$ cat config.mk
export PLATFORM = asap7
export DESIGN_NAME = ram_stream_ctrl
export DESIGN_NICKNAME = d
export VERILOG_FILES = /design/src/rtl/ram_stream_pkg.sv /design/src/rtl/ram_port_arbiter.sv /design/src/rtl/ram_stream_ctrl.sv
export SDC_FILE = /design/constraint.sdc
export NUM_CORES = 1
export LEC_CHECK = 0
export BUFFER_PORTS_ARGS = -buffer_cell BUFx4_ASAP7_75t_R
export CAP_MARGIN = 20
export CORE_MARGIN = 2.5
export CORE_UTILIZATION = 51
export CORNER = TC
export DETAILED_ROUTE_END_ITERATION = 8
export PLACE_DENSITY = 0.78
export SYNTH_ARGS = -nofsm -noshare
export SYNTH_HDL_FRONTEND = slang
export SYNTH_SLANG_ARGS = --single-unit
export TNS_END_PERCENT = 100
$ cat constraint.sdc
# times in ps, capacitances in fF
create_clock -name clk -period 450 [get_ports clk]
set_clock_uncertainty 20 [all_clocks]
set_input_delay 90 -clock clk [delete_from_list [all_inputs] [get_ports clk]]
set_output_delay 90 -clock clk [all_outputs]
set_load 3 [all_outputs]
$ cat src/rtl/ram_stream_pkg.sv
// Shared constants for the stream-to-RAM controller: default widths,
// arbiter priority encodings and RAM read/write strobe encodings.
package ram_stream_pkg;

    // Default data and address widths; data width must match the RAM.
    localparam int DEF_DW = 8;
    localparam int DEF_AW = 4;

    // Arbiter priority: which side wins the next contended cycle.
    localparam logic PRI_RD = 1'b0;
    localparam logic PRI_WR = 1'b1;

    // RAM rw strobe encodings.
    localparam logic RW_WRITE = 1'b1;
    localparam logic RW_READ  = 1'b0;

    // Pointer increment with natural wrap modulo the RAM depth.
    function automatic logic [DEF_AW-1:0] ptr_inc(input logic [DEF_AW-1:0] p);
        return p + 1'b1;
    endfunction

endpackage

$ cat src/rtl/ram_port_arbiter.sv
// Grants the single RAM port to either the upstream write or the
// downstream refill read each cycle. Contended cycles alternate winners
// so neither side can starve the other.
module ram_port_arbiter
    import ram_stream_pkg::*;
(
    input  logic clk,
    input  logic rst,
    input  logic rd_want,
    input  logic in_valid,
    input  logic wr_ok,
    output logic in_ready,
    output logic wr_go,
    output logic rd_go
);

    logic pri;
    logic contend;

    // Grant terms; in_ready deliberately does not look at in_valid so the
    // upstream handshake has no combinational loop through this block.
    always_comb begin
        in_ready = wr_ok && !(rd_want && (pri == PRI_RD));
        wr_go    = in_valid && in_ready;
        rd_go    = rd_want && !wr_go;
        contend  = rd_want && in_valid && wr_ok;
    end

    // Flip priority only when both sides actually competed, so the loser
    // of this cycle wins the next contended one.
    always_ff @(posedge clk) begin
        if (rst) begin
            pri <= PRI_RD;
        end else if (contend) begin
            pri <= ~pri;
        end
    end

endmodule

$ cat src/rtl/ram_stream_ctrl.sv
// Stream-to-RAM controller: stores an incoming valid/ready stream in a
// single-port RAM used as a circular FIFO and replays it in order through
// a registered output holding stage. One RAM access per cycle.
module ram_stream_ctrl
    import ram_stream_pkg::*;
#(
    parameter int DW = DEF_DW,
    parameter int AW = DEF_AW
) (
    input  logic          clk,
    input  logic          rst,
    input  logic          in_valid,
    output logic          in_ready,
    input  logic [DW-1:0] in_data,
    output logic          out_valid,
    input  logic          out_ready,
    output logic [DW-1:0] out_data,
    output logic          ram_rw,
    output logic [AW-1:0] ram_addr,
    output logic [DW-1:0] ram_wdata,
    input  logic [DW-1:0] ram_rdata,
    output logic [AW:0]   level,
    output logic          full
);

    localparam int DEPTH = 1 << AW;
    localparam logic [AW:0] DEPTH_C = (AW + 1)'(DEPTH);

    logic [AW-1:0] wr_ptr;
    logic [AW-1:0] rd_ptr;
    logic [AW:0]   ram_count;
    logic [DW-1:0] ob;
    logic          ob_v;

    logic rd_want;
    logic wr_ok;
    logic wr_go;
    logic rd_go;

    // Request terms: refill the holding register whenever it is empty or
    // is being drained this cycle and the RAM has something to give.
    always_comb begin
        rd_want = (ram_count != '0) && (!ob_v || out_ready);
        wr_ok   = !full;
    end

    ram_port_arbiter u_arb (
        .clk      (clk),
        .rst      (rst),
        .rd_want  (rd_want),
        .in_valid (in_valid),
        .wr_ok    (wr_ok),
        .in_ready (in_ready),
        .wr_go    (wr_go),
        .rd_go    (rd_go)
    );

    // RAM port steering: write address only on a granted write, otherwise
    // the port idles in read mode pointed at the FIFO head.
    always_comb begin
        ram_rw    = wr_go ? RW_WRITE : RW_READ;
        ram_addr  = wr_go ? wr_ptr : rd_ptr;
        ram_wdata = in_data;
    end

    // Status outputs; level counts the holding register as a stored word.
    always_comb begin
        full      = (ram_count == DEPTH_C);
        level     = ram_count + {{AW{1'b0}}, ob_v};
        out_valid = ob_v;
        out_data  = ob;
    end

    // Pointers and occupancy; write and read grants are mutually
    // exclusive so the count never moves both ways in one cycle.
    always_ff @(posedge clk) begin
        if (rst) begin
            wr_ptr    <= '0;
            rd_ptr    <= '0;
            ram_count <= '0;
        end else begin
            if (wr_go) begin
                wr_ptr    <= wr_ptr + 1'b1;
                ram_count <= ram_count + 1'b1;
            end else if (rd_go) begin
                rd_ptr    <= rd_ptr + 1'b1;
                ram_count <= ram_count - 1'b1;
            end
        end
    end

    // Output holding register: a read refills it (even while the current
    // word is being consumed, giving back-to-back output); a handshake
    // without a refill just empties it and leaves the data stale.
    always_ff @(posedge clk) begin
        if (rst) begin
            ob   <= '0;
            ob_v <= 1'b0;
        end else if (rd_go) begin
            ob   <= ram_rdata;
            ob_v <= 1'b1;
        end else if (ob_v && out_ready) begin
            ob_v <= 1'b0;
        end
    end

endmodule
# --- Word level (Yosys, flattened, before mapping) ---
# Index checks and enable logic that the tools add are counted.
classes:
  n_reduce_logical: 17
  n_eq_ne: 1
  bitwise_logic: 2
  n_mux: 6
  addsub: 5
op_table:
  columns: ["operator", "n"]
  rows:
  - ["5-bit two-way mux", 2]
  - ["4-bit by 1-bit adder with 4-bit output, second input constant", 2]
  - ["1-bit logical AND", 8]
  - ["5-bit by 1-bit adder with 5-bit output", 1]
  - ["5-bit by 1-bit adder with 5-bit output, second input constant", 1]
  - ["5-bit == test, second input constant", 1]
  - ["5-bit nonzero test", 1]
  - ["5-bit by 1-bit subtractor with 5-bit output, second input constant", 1]
  - ["1-bit logical NOT", 4]
  - ["4-bit two-way mux", 1]
  - ["2-bit nonzero test", 2]
  - ["1-bit two-way mux", 3]
  - ["1-bit NOT", 2]
  - ["2-bit AND reduction", 1]
  - ["1-bit logical OR", 1]
totals:
  out_inout_bits: 29
  in_bits: 20
  regBits: 23

# --- Logic depth before layout (Yosys ltp) ---
# Gate-level depths: netlist (run 1).
depth:
  ltp_word: 11
  mapped_depth: 10

# --- Hierarchy ---
# A second synthesis (run 1) with hierarchy kept.
hier_totals:
  hier_cells: 151
  hier_area_um2: 18.881
by_module_without_submodules:
  columns: ["mod", "area_per_inst_um2", "cells_each", "instances"]
  rows:
  - ["ram_stream_ctrl", 17.773, 142, 1]
  - ["ram_port_arbiter", 1.108, 9, 1]

# --- Worst setup path before layout (run 1) ---
# OpenSTA, ideal clock, no wires.
synth_timing:
  path_kind: "register to register"
  from: "reg ram_count[2]"
  to: "reg ram_count[3]"
  path_stages_with_launch: 11
  setup_time_ps: 18.0
  t_arrival_ps: 353.7
  n_path_buf: 1
  synth_period_minus_slack_ps: 391.7
  slack_ps: 58.3
  t_required_ps: 412.0
  cell_sequence: "DFFHQNx1 > BUFx6f > AND5x2 > NOR3x2 > NOR2x2 > INVx5 > FAx1 > FAx1 > INVx1 > AND4x1 > OR4x1"
synth_between:
  elab_chain_len: 9
  elab_cells_between_ends: 15
synth_lines:
  columns: ["element", "line", "rtl"]
  rows:
  - ["start, declared", "ram_stream_ctrl.sv:31", "logic [AW:0] ram_count;"]
  - ["start signal, assigned", "ram_stream_ctrl.sv:84", "ram_count <= ram_count + 1'b1;"]
  - ["start signal, assigned", "ram_stream_ctrl.sv:87", "ram_count <= ram_count - 1'b1;"]
  - ["parallel branches: the longest is 9 deep, another holds 5-bit by 1-bit subtractor with 5-bit output", null, null]
# Several ways; the timed one is not identified. The select of a mux whose other input is x is not followed.
# A chain may end at the register's enable or synchronous reset.

# --- Final worst setup path (run 1) ---
layout_timing:
  from: "reg ram_count[0]"
  to: "out ram_addr[0]"
layout_between:
  elab_chain_len: 7
  elab_cells_between_ends: 9
layout_lines:
  columns: ["element", "line", "rtl"]
  rows:
  - ["5-bit nonzero test", "ram_stream_ctrl.sv:43", "rd_want = (ram_count != '0) && (!ob_v || out_ready);"]
  - ["1-bit logical AND", "ram_stream_ctrl.sv:43", null]
  - ["1-bit logical AND", "ram_port_arbiter.sv:23", "in_ready = wr_ok && !(rd_want && (pri == PRI_RD));"]
  - ["1-bit logical NOT", "ram_port_arbiter.sv:23", null]
  - ["1-bit logical AND (*)", "ram_port_arbiter.sv:23", null]
  - ["1-bit logical AND (*)", "ram_port_arbiter.sv:24", "wr_go = in_valid && in_ready;"]
  - ["4-bit two-way mux (*)", "ram_stream_ctrl.sv:62", "ram_addr = wr_go ? wr_ptr : rd_ptr;"]
  - ["end, declared", "ram_stream_ctrl.sv:19", "output logic [AW-1:0] ram_addr,"]
# Mark *: on every way between the ends. The rest lies on a longest branch, timed or not.

==> run_results.csv, run 1 <==
group,metric,value,unit
synth,yosysTopAreaCell,"DFFHQNx1",
critical_path,cp_slowest_cell,"DFFHQNx1",
place,hpwl,336,um
detailed_routing,drtIter0Drc,32,
place,dp_cells,218,
synth,synth_area,19.4,um^2
synth,synthCells,153,
sta,hold_viol,0,
finish,postLayoutCoreUtil,64.7,%
die,rows,22,
finish,nFillCells,216,
synth,ys_top_cells_by_area,"DFFHQNx1, OR3x1, OA211x2, AND2x2, INVx1",
die,ios,49,
sta,totalNegativeSetupSlack,0,ps
clock_network,numCtsBuffers,3,
sta,finalSetupViolations,0,
sta,slew_headroom,48.0,%
min_path,hold_path_class,"reg -> reg",
clock_network,ctsLongestPathBuffers,2,
synth,ys_seq_elements,23,
synth,avgSynthCellArea,0.127,um^2
pwr,total_power,0.424,mW
synth,async_flop_share,0,%
finish,nets,201,
die,start_util,53.5,%
clock_network,cts_root_buffer,"BUFx2",
die,die_width,11.2,um
outcome,status,"finished clean",
critical_path,crit_path_start_kind,"flop",
place,place_congestion,0.484,
clock_network,hold_buffers,0,
sta,period_needed,430,ps
critical_path,cpPeakStageDelay,76,ps
detailed_routing,wl,404,um
pwr,p_per_area,18100,mW/mm^2
pwr,ir_drop,5250,uV
synth,synth_top_area_share,34.6,%
synth,ys_warn_count,1,
critical_path,criticalPathCategory,"reg -> out",
die,dieArea,125,um^2
clock_network,insertion_delay,49,ps
die,core-area,36.2,um^2
synth,synthDistinctLibCells,28,
detailed_routing,ant_nets,0,
sta,fin_crit_sh,95.6,%
detailed_routing,via_per_inst,6.03,
clock_network,htree_levels,1,
synth,synthFlopType,"DFFHQNx1",
finish,syn_to_final_growth,20.9,%
global_route,grt_max_degree,28,
synth,post-synth-top-count-cell,"DFFHQNx1",
finish,fin_cells,222,
clock_network,cts_tree,"done",
detailed_routing,vias,1338,
global_route,grt_pass1_vias,1360,
detailed_routing,first_pass_iters,2,
sta,fmax,2320,MHz
critical_path,critical_path_arrival,320,ps
synth,ys_top_cells_by_count,"DFFHQNx1, INVx1, OR3x1, AND2x2",
pwr,p_leak,20.1,nW
critical_path,cp-end-kind,"primary output",
die,dieHeight,11.2,um
place,place_area,23.0,um^2
clock_network,postCtsSetupBuffers,0,
sta,maxSlewViolCount,0,
place,io_buffers,32,
global_route,grt_pass1_wl,657,um
clock_network,cts_resized,0,
finish,stdcell_area,23.5,um^2
finish,drive_above_1_share,46.1,%
synth,yosysSeqAreaShare,34.6,%
critical_path,cp_max_fo,9,
finish,multi_input_comb_area,10.6,um^2
sta,tightest_slew,166,ps
detailed_routing,remaining_drc_errors,0,
clock_network,clk_transition_reported_paths,40,ps
global_route,overflow,0,
run,maxCapViolCount,0,
finish,seqCellArea,6.71,um^2
finish,antennaDiodeCount,0,
detailed_routing,avgRoutedWirePerCell,1.82,um
global_route,grt_usage,4.04,%
critical_path,critical_path.cell_chain,"AND4x2 -> AO21x2 -> NOR2x2 -> AND2x2 -> AOI21x1 -> BUFx4",
clock_network,cts_sinks,23,
critical_path,cp_data_required_time,340,ps
sta,rsz0062_at_grt,"false",
synth,syn_nets,175,
[power by group]
group,internal [mW],switching (mW),total (mW)
registers,0.102,0.0193,0.122
logic,0.134,0.133,0.267
clock network,0.0162,0.0190,0.0352
total,0.252,0.172,0.424
[critical path: cells and delay by family (launching register included)]
kind                   cells  cell delay (ps)
buffers and inverters      1               28
and+or+nand+nor            3              115
DFF                        1               76
AOI/OAI and AO/OA          2               48
[routing by layer]
layer	vias to the layer above	GRT usage [%]	wire length (um)
M7	-	0	0
M6	0	0	0
M5	0	1.75	27
M3	58	7.00	164
M1	549	-	-
M4	32	2.81	54
M2	699	8.36	157
[through the flow]
stage	hold slack [ps]	worst slack, ps
3_3_place_gp	49.7	41.1
4_1_cts	50.0	19.0
5_1_grt	52.9	7.28
2_1_floorplan	46.9	58.3
3_5_place_dp	51.0	31.4
6_report	49.8	19.7
[cell families after synthesis]
family	count (synthesis)	share of synthesized area [%]
AO/OA/AOI/OAI	25	15.4
XOR/XNOR	8	6.61
adder cells (fa/ha/maj)	2	2.10
buffers and inverters	34	10.7
flip-flops	23	34.6
AND/OR/NAND/NOR	61	30.7
[final timing paths]
check	depth (start not counted)	slack [ps]	end	startpoint
worst max-delay path	6	20	ram_addr[0]	ram_count[0]$_SDFFE_PP0P_
worst min-delay path	2	50	wr_ptr[2]$_SDFFE_PP0P_	wr_ptr[2]$_SDFFE_PP0P_
worst max register to register	9	60	ram_count[3]$_SDFFE_PP0P_	ram_count[1]$_SDFFE_PP0P_
worst min register to register	2	50	wr_ptr[2]$_SDFFE_PP0P_	wr_ptr[2]$_SDFFE_PP0P_
[registers in the layout, indices dropped and copies added, names as in the netlist]
| signal | flops |
|---|---|
| rd_ptr | 4 |
| out_data | 8 |
| out_valid | 1 |
| u_arb.pri | 1 |
| wr_ptr | 4 |
| ram_count | 5 |
[layout make-up]
| cell class | instances | share of cell area [%] |
|---|---|---|
| Multi-Input combinational cell | 96 | 45.3 |
| Tap cell | 44 | 5.47 |
| Clock buffer | 4 | 1.80 |
| Sequential cell | 23 | 28.6 |
| Inverter | 21 | 4.16 |
| Timing Repair Buffer | 34 | 14.7 |
[cell usage in the layout, fill, tap and decap left out, drive strengths merged]
cell	instances
NOR3	1
OR3	17
DFFHQN	23
AOI21	4
AND4	6
OR4	3
OA21	3
BUF	38
OR2	2
AO21	3
FA	2
XNOR2	4
NAND2	9
AOI211	1
AND2	12
AND3	3
NOR2	7
AND5	1
OA211	11
XOR2	4
OAI21	2
AO211	1
INV	21
(Power assumes the default switching activity.)
==> run 2: changes to the inputs <==
--- a/config.mk
+++ b/config.mk
@@ -8,10 +8,10 @@
 export BUFFER_PORTS_ARGS = -buffer_cell BUFx4_ASAP7_75t_R
 export CAP_MARGIN = 20
 export CORE_MARGIN = 2.5
-export CORE_UTILIZATION = 51
+export CORE_UTILIZATION = 30
 export CORNER = TC
 export DETAILED_ROUTE_END_ITERATION = 8
-export PLACE_DENSITY = 0.78
+export PLACE_DENSITY = 0.51
 export SYNTH_ARGS = -nofsm -noshare
 export SYNTH_HDL_FRONTEND = slang
 export SYNTH_SLANG_ARGS = --single-unit
==> run_results.csv, run 2 (synthesis gave the netlist of run 1 again) <==
group,metric,value,unit
finish,mostFrequentLayoutCell,"BUFx4",
min_path,hold_path_class,"reg -> reg",
finish,drive_above_1_share,46.3,%
global_route,grt_max_degree,28,
clock_network,hold_buffers,0,
pwr,pwr-share-clk,8.4,%
sta,period_needed,433,ps
global_route,grt_pass1_vias,1276,
finish,nFillCells,312,
pwr,total_power,0.424,mW
sta,totalNegativeSetupSlack,0,ps
sta,slew_headroom,45.9,%
sta,fin_crit_sh,96.2,%
detailed_routing,drtIter0Drc,15,
sta,tightest_slew,173,ps
die,dieHeight,13.0,um
global_route,grt_pass1_wl,651,um
place,place_congestion,0.475,
pwr,p_int,0.251,mW
pwr,swShare,40.7,%
finish,syn_to_final_growth,22.6,%
clock_network,clk_transition_reported_paths,42,ps
global_route,grt_usage,2.98,%
sta,finalSetupViolations,0,
detailed_routing,wl,410,um
critical_path,crit_path_start_kind,"flop",
sta,fmax,2310,MHz
clock_network,ctsLongestPathBuffers,2,
detailed_routing,via_per_inst,5.76,
pwr,ir_drop,2440,uV
clock_network,postCtsSetupBuffers,0,
outcome,status,"finished clean",
finish,antennaDiodeCount,0,
die,die_width,13.0,um
die,ios,49,
detailed_routing,ant_nets,0,
sta,rsz0062_at_grt,"false",
detailed_routing,remaining_drc_errors,0,
clock_network,insertion_delay,50,ps
finish,nets,200,
pwr,p_leak,20.0,nW
clock_network,cts_tree,"done",
pwr,combinationalPowerShare,62.5,%
detailed_routing,vias,1354,
clock_network,htree_levels,1,
die,start_util,31.0,%
pwr,p_per_area,17800,mW/mm^2
die,core-area,62.6,um^2
critical_path,cp_max_fo,9,
pwr,seq_power_share,29.2,%
run,maxCapViolCount,0,
sta,hold_viol,0,
die,dieArea,170,um^2
die,rows,29,
place,hpwl,327,um
clock_network,numCtsBuffers,3,
finish,final_cell_mix,"BUFx4, DFFHQNx1, INVx1",
pwr,p_sw,0.172,mW
detailed_routing,avgRoutedWirePerCell,1.74,um
clock_network,cts_root_buffer,"BUFx2",
finish,largest_register_ffs,8,
critical_path,critical_path_arrival,323,ps
critical_path,cp-end-kind,"primary output",
critical_path,criticalPathCategory,"reg -> out",
clock_network,cts_resized,0,
critical_path,cp_data_required_time,340,ps
place,io_buffers,32,
clock_network,cts_sinks,23,
detailed_routing,first_pass_iters,4,
global_route,overflow,0,
sta,maxSlewViolCount,0,
run 2: cell types whose count changed in the layout (fill, tap and decap cells not counted), sizes merged:
| cell | before | now |
|---|---|---|
| BUF | 38 | 37 |
run 2: final cells by class:
| type | count | area [um^2] | share of cell area [%] |
|---|---|---|---|
| clock buffer | 4 | 0.423 | 1.78 |
| inverter | 21 | 0.977 | 4.11 |
| multi-input combinational | 96 | 10.6 | 44.7 |
| sequential | 23 | 6.72 | 28.2 |
| tap | 58 | 1.69 | 7.11 |
| timing repair buffer | 33 | 3.35 | 14.1 |
run 2: critical path, cell delays in order (launching register included):
cell and delay, ps:
DFFHQNx2 82, AND4x2 50, AO21x2 36, NOR2x2 29, AND2x2 33, AOI21x1 13
BUFx4 29
run 2: routing by layer:
layer  vias to the layer above  GRT usage, %  wire [um]
M7                           -             0          0
M6                           0             0          0
M5                           0         0.750         17
M4                          29          1.92         56
M3                          85          5.36        171
M2                         693          6.54        163
M1                         547             -          -
run 2: final timing paths:
path                                  start                         to  slack, ps  depth (start not counted)
setup / recovery  ram_count[3]$_SDFFE_PP0P_                ram_addr[0]         17                          6
hold / removal       wr_ptr[2]$_SDFFE_PP0P_     wr_ptr[2]$_SDFFE_PP0P_         49                          2
setup reg to reg  ram_count[3]$_SDFFE_PP0P_  ram_count[3]$_SDFFE_PP0P_         54                          9
hold reg to reg      wr_ptr[2]$_SDFFE_PP0P_     wr_ptr[2]$_SDFFE_PP0P_         49                          2
run 2: per-stage QoR:
step	std cells	util [%]	setup WS, ps	area, um^2	hold WS (ps)
finish	235	38.0	17.1	23.8	49.2
global route	235	38.0	1.59	23.8	54.1
CTS	235	38.0	4.25	23.8	49.6
detailed placement	231	37.3	29.2	23.4	50.8
global placement	231	37.3	38.8	23.4	50.3
floorplan	153	-	58.3	19.4	46.9
run 2: power groups by stage:
stage                     Sequential [mW]  Combinational, mW  Clock [mW]
after floorplan                     0.122              0.206           0
after global placement              0.127              0.268           0
after detailed placement            0.127              0.269           0
after CTS                           0.123              0.270      0.0364
after global routing                0.126              0.280      0.0382
final                               0.124              0.265      0.0355
==> run 3: changes to the inputs <==
==> constraint.sdc (replaced) <==
# times in ps, capacitances in fF
create_clock -name clk -period 450 [get_ports clk]
set_clock_uncertainty 20 [all_clocks]
set_input_delay 0 -clock clk [delete_from_list [all_inputs] [get_ports clk]]
set_output_delay 0 -clock clk [all_outputs]
set_load 3 [all_outputs]
==> run_results.csv, run 3 (synthesis gave the netlist of run 1 again) <==
group,metric,value,unit
min_path,hold_path_class,"in -> out",
outcome,status,"finished, violations left",
detailed_routing,first_pass_iters,4,
detailed_routing,via_per_inst,5.55,
detailed_routing,avgRoutedWirePerCell,1.80,um
clock_network,hold_buffers,25,
finish,mostFrequentLayoutCell,"BUFx4",
die,die_width,13.0,um
clock_network,numCtsBuffers,3,
critical_path,cp-end-kind,"flop",
die,core-area,62.6,um^2
finish,largest_register_ffs,8,
detailed_routing,remaining_drc_errors,0,
pwr,ir_drop,3050,uV
critical_path,critical_path_arrival,410,ps
detailed_routing,m2_length,185,um
die,dieArea,170,um^2
sta,maxSlewViolCount,0,
detailed_routing,wl,470,um
finish,drive_above_1_share,52.7,%
run,maxCapViolCount,0,
critical_path,cp_data_required_time,470,ps
sta,holdWs,-0.168,ps
critical_path,crit_path_start_kind,"flop",
sta,totalNegativeSetupSlack,0,ps
detailed_routing,wl_m3,201,um
critical_path,criticalPathCategory,"reg -> reg",
place,place_congestion,0.479,
clock_network,cts_sinks,23,
place,io_buffers,32,
global_route,grt_usage,3.36,%
detailed_routing,drtIter0Drc,12,
finish,syn_to_final_growth,32.4,%
sta,slew_headroom,47.3,%
sta,finalSetupViolations,0,
die,dieHeight,13.0,um
clock_network,ctsLongestPathBuffers,2,
finish,antennaDiodeCount,0,
critical_path,cp_max_fo,9,
pwr,total_power,0.431,mW
detailed_routing,wl_m4,59,um
finish,final_cell_mix,"BUFx4, BUFx2, DFFHQNx1",
outcome,violations,"negative hold slack",
detailed_routing,vias,1449,
clock_network,cts_resized,0,
die,start_util,31.0,%
pwr,p_leak,21.8,nW
sta,fmax,2570,MHz
global_route,grt_max_degree,28,
die,rows,29,
clock_network,postCtsSetupBuffers,0,
sta,tightest_slew,169,ps
sta,hold_viol,6,
place,hpwl,335,um
sta,fin_crit_sh,86.6,%
clock_network,htree_levels,1,
clock_network,cts_root_buffer,"BUFx2",
clock_network,clk_transition_reported_paths,40,ps
sta,period_needed,390,ps
global_route,grt_pass1_wl,723,um
detailed_routing,ant_nets,0,
finish,fin_cells,261,
die,ios,49,
finish,nets,226,
global_route,overflow,0,
sta,rsz0062_at_grt,"false",
place,dp_cells,232,
clock_network,cts_tree,"done",
pwr,p_per_area,16800,mW/mm^2
clock_network,insertion_delay,49,ps
global_route,grt_pass1_vias,1418,
[run 3: changes by cell type in the layout (fill, tap and decap cells not counted)]
cell	before	now
BUFx2	3	28
BUFx3	1	2
DFFHQNx1	22	23
DFFHQNx2	1	0
[run 3: critical path, cell delays in order, from the launching register on]
cell,delay [ps]
DFFHQNx1,76
AND5x2,51
NOR3x2,27
NOR2x2,34
INVx5,19
FAx1,41
FAx1,39
INVx1,21
AND4x1,32
OR4x1,18
[run 3: layer usage]
metal / part of all wire (%) / global-route usage (%)
M4: 13 / 2.30
M7: 0 / 0
M6: 0 / 0
M5: 5.1 / 1.16
M3: 43 / 6.19
M2: 39 / 6.82
[run 3: power by group]
| group | total (mW) | internal [mW] | switching, mW | leakage (nW) |
|---|---|---|---|---|
| registers | 0.122 | 0.102 | 0.0193 | 5.19 |
| clock network | 0.0354 | 0.0162 | 0.0192 | 0.512 |
| logic | 0.274 | 0.137 | 0.137 | 16.1 |
[run 3: final cells by class]
type | count | area [um^2]
Sequential cell | 23 | 6.71
Clock buffer | 4 | 0.423
Fill cell | 320 | 36.9
Multi-Input combinational cell | 96 | 10.6
Tap cell | 58 | 1.69
Timing Repair Buffer | 59 | 5.26
Inverter | 21 | 0.977
[run 3: per-stage QoR]
stage          worst slack [ps]  cell area, um^2  hold slack [ps]  utilization [%]
5_1_grt                    49.7             25.7            0.341             41.1
4_1_cts                    62.1             25.7           0.0324             41.1
6_report                   60.3             25.7           -0.168             41.1
3_3_place_gp               69.9             23.4            -19.9             37.5
3_5_place_dp               62.2             23.4            -19.9             37.5
2_1_floorplan              58.3             19.4           -0.987                -
[run 3: worst paths after layout]
check | slack (ps) | from | cells after the start | endpoint
max | 60 | ram_count[1]$_SDFFE_PP0P_ | 9 | ram_count[3]$_SDFFE_PP0P_
min | -0.2 | in_data[1] | 1 | ram_wdata[1]
max reg2reg | 60 | ram_count[1]$_SDFFE_PP0P_ | 9 | ram_count[3]$_SDFFE_PP0P_
min reg2reg | 49 | wr_ptr[2]$_SDFFE_PP0P_ | 2 | wr_ptr[2]$_SDFFE_PP0P_
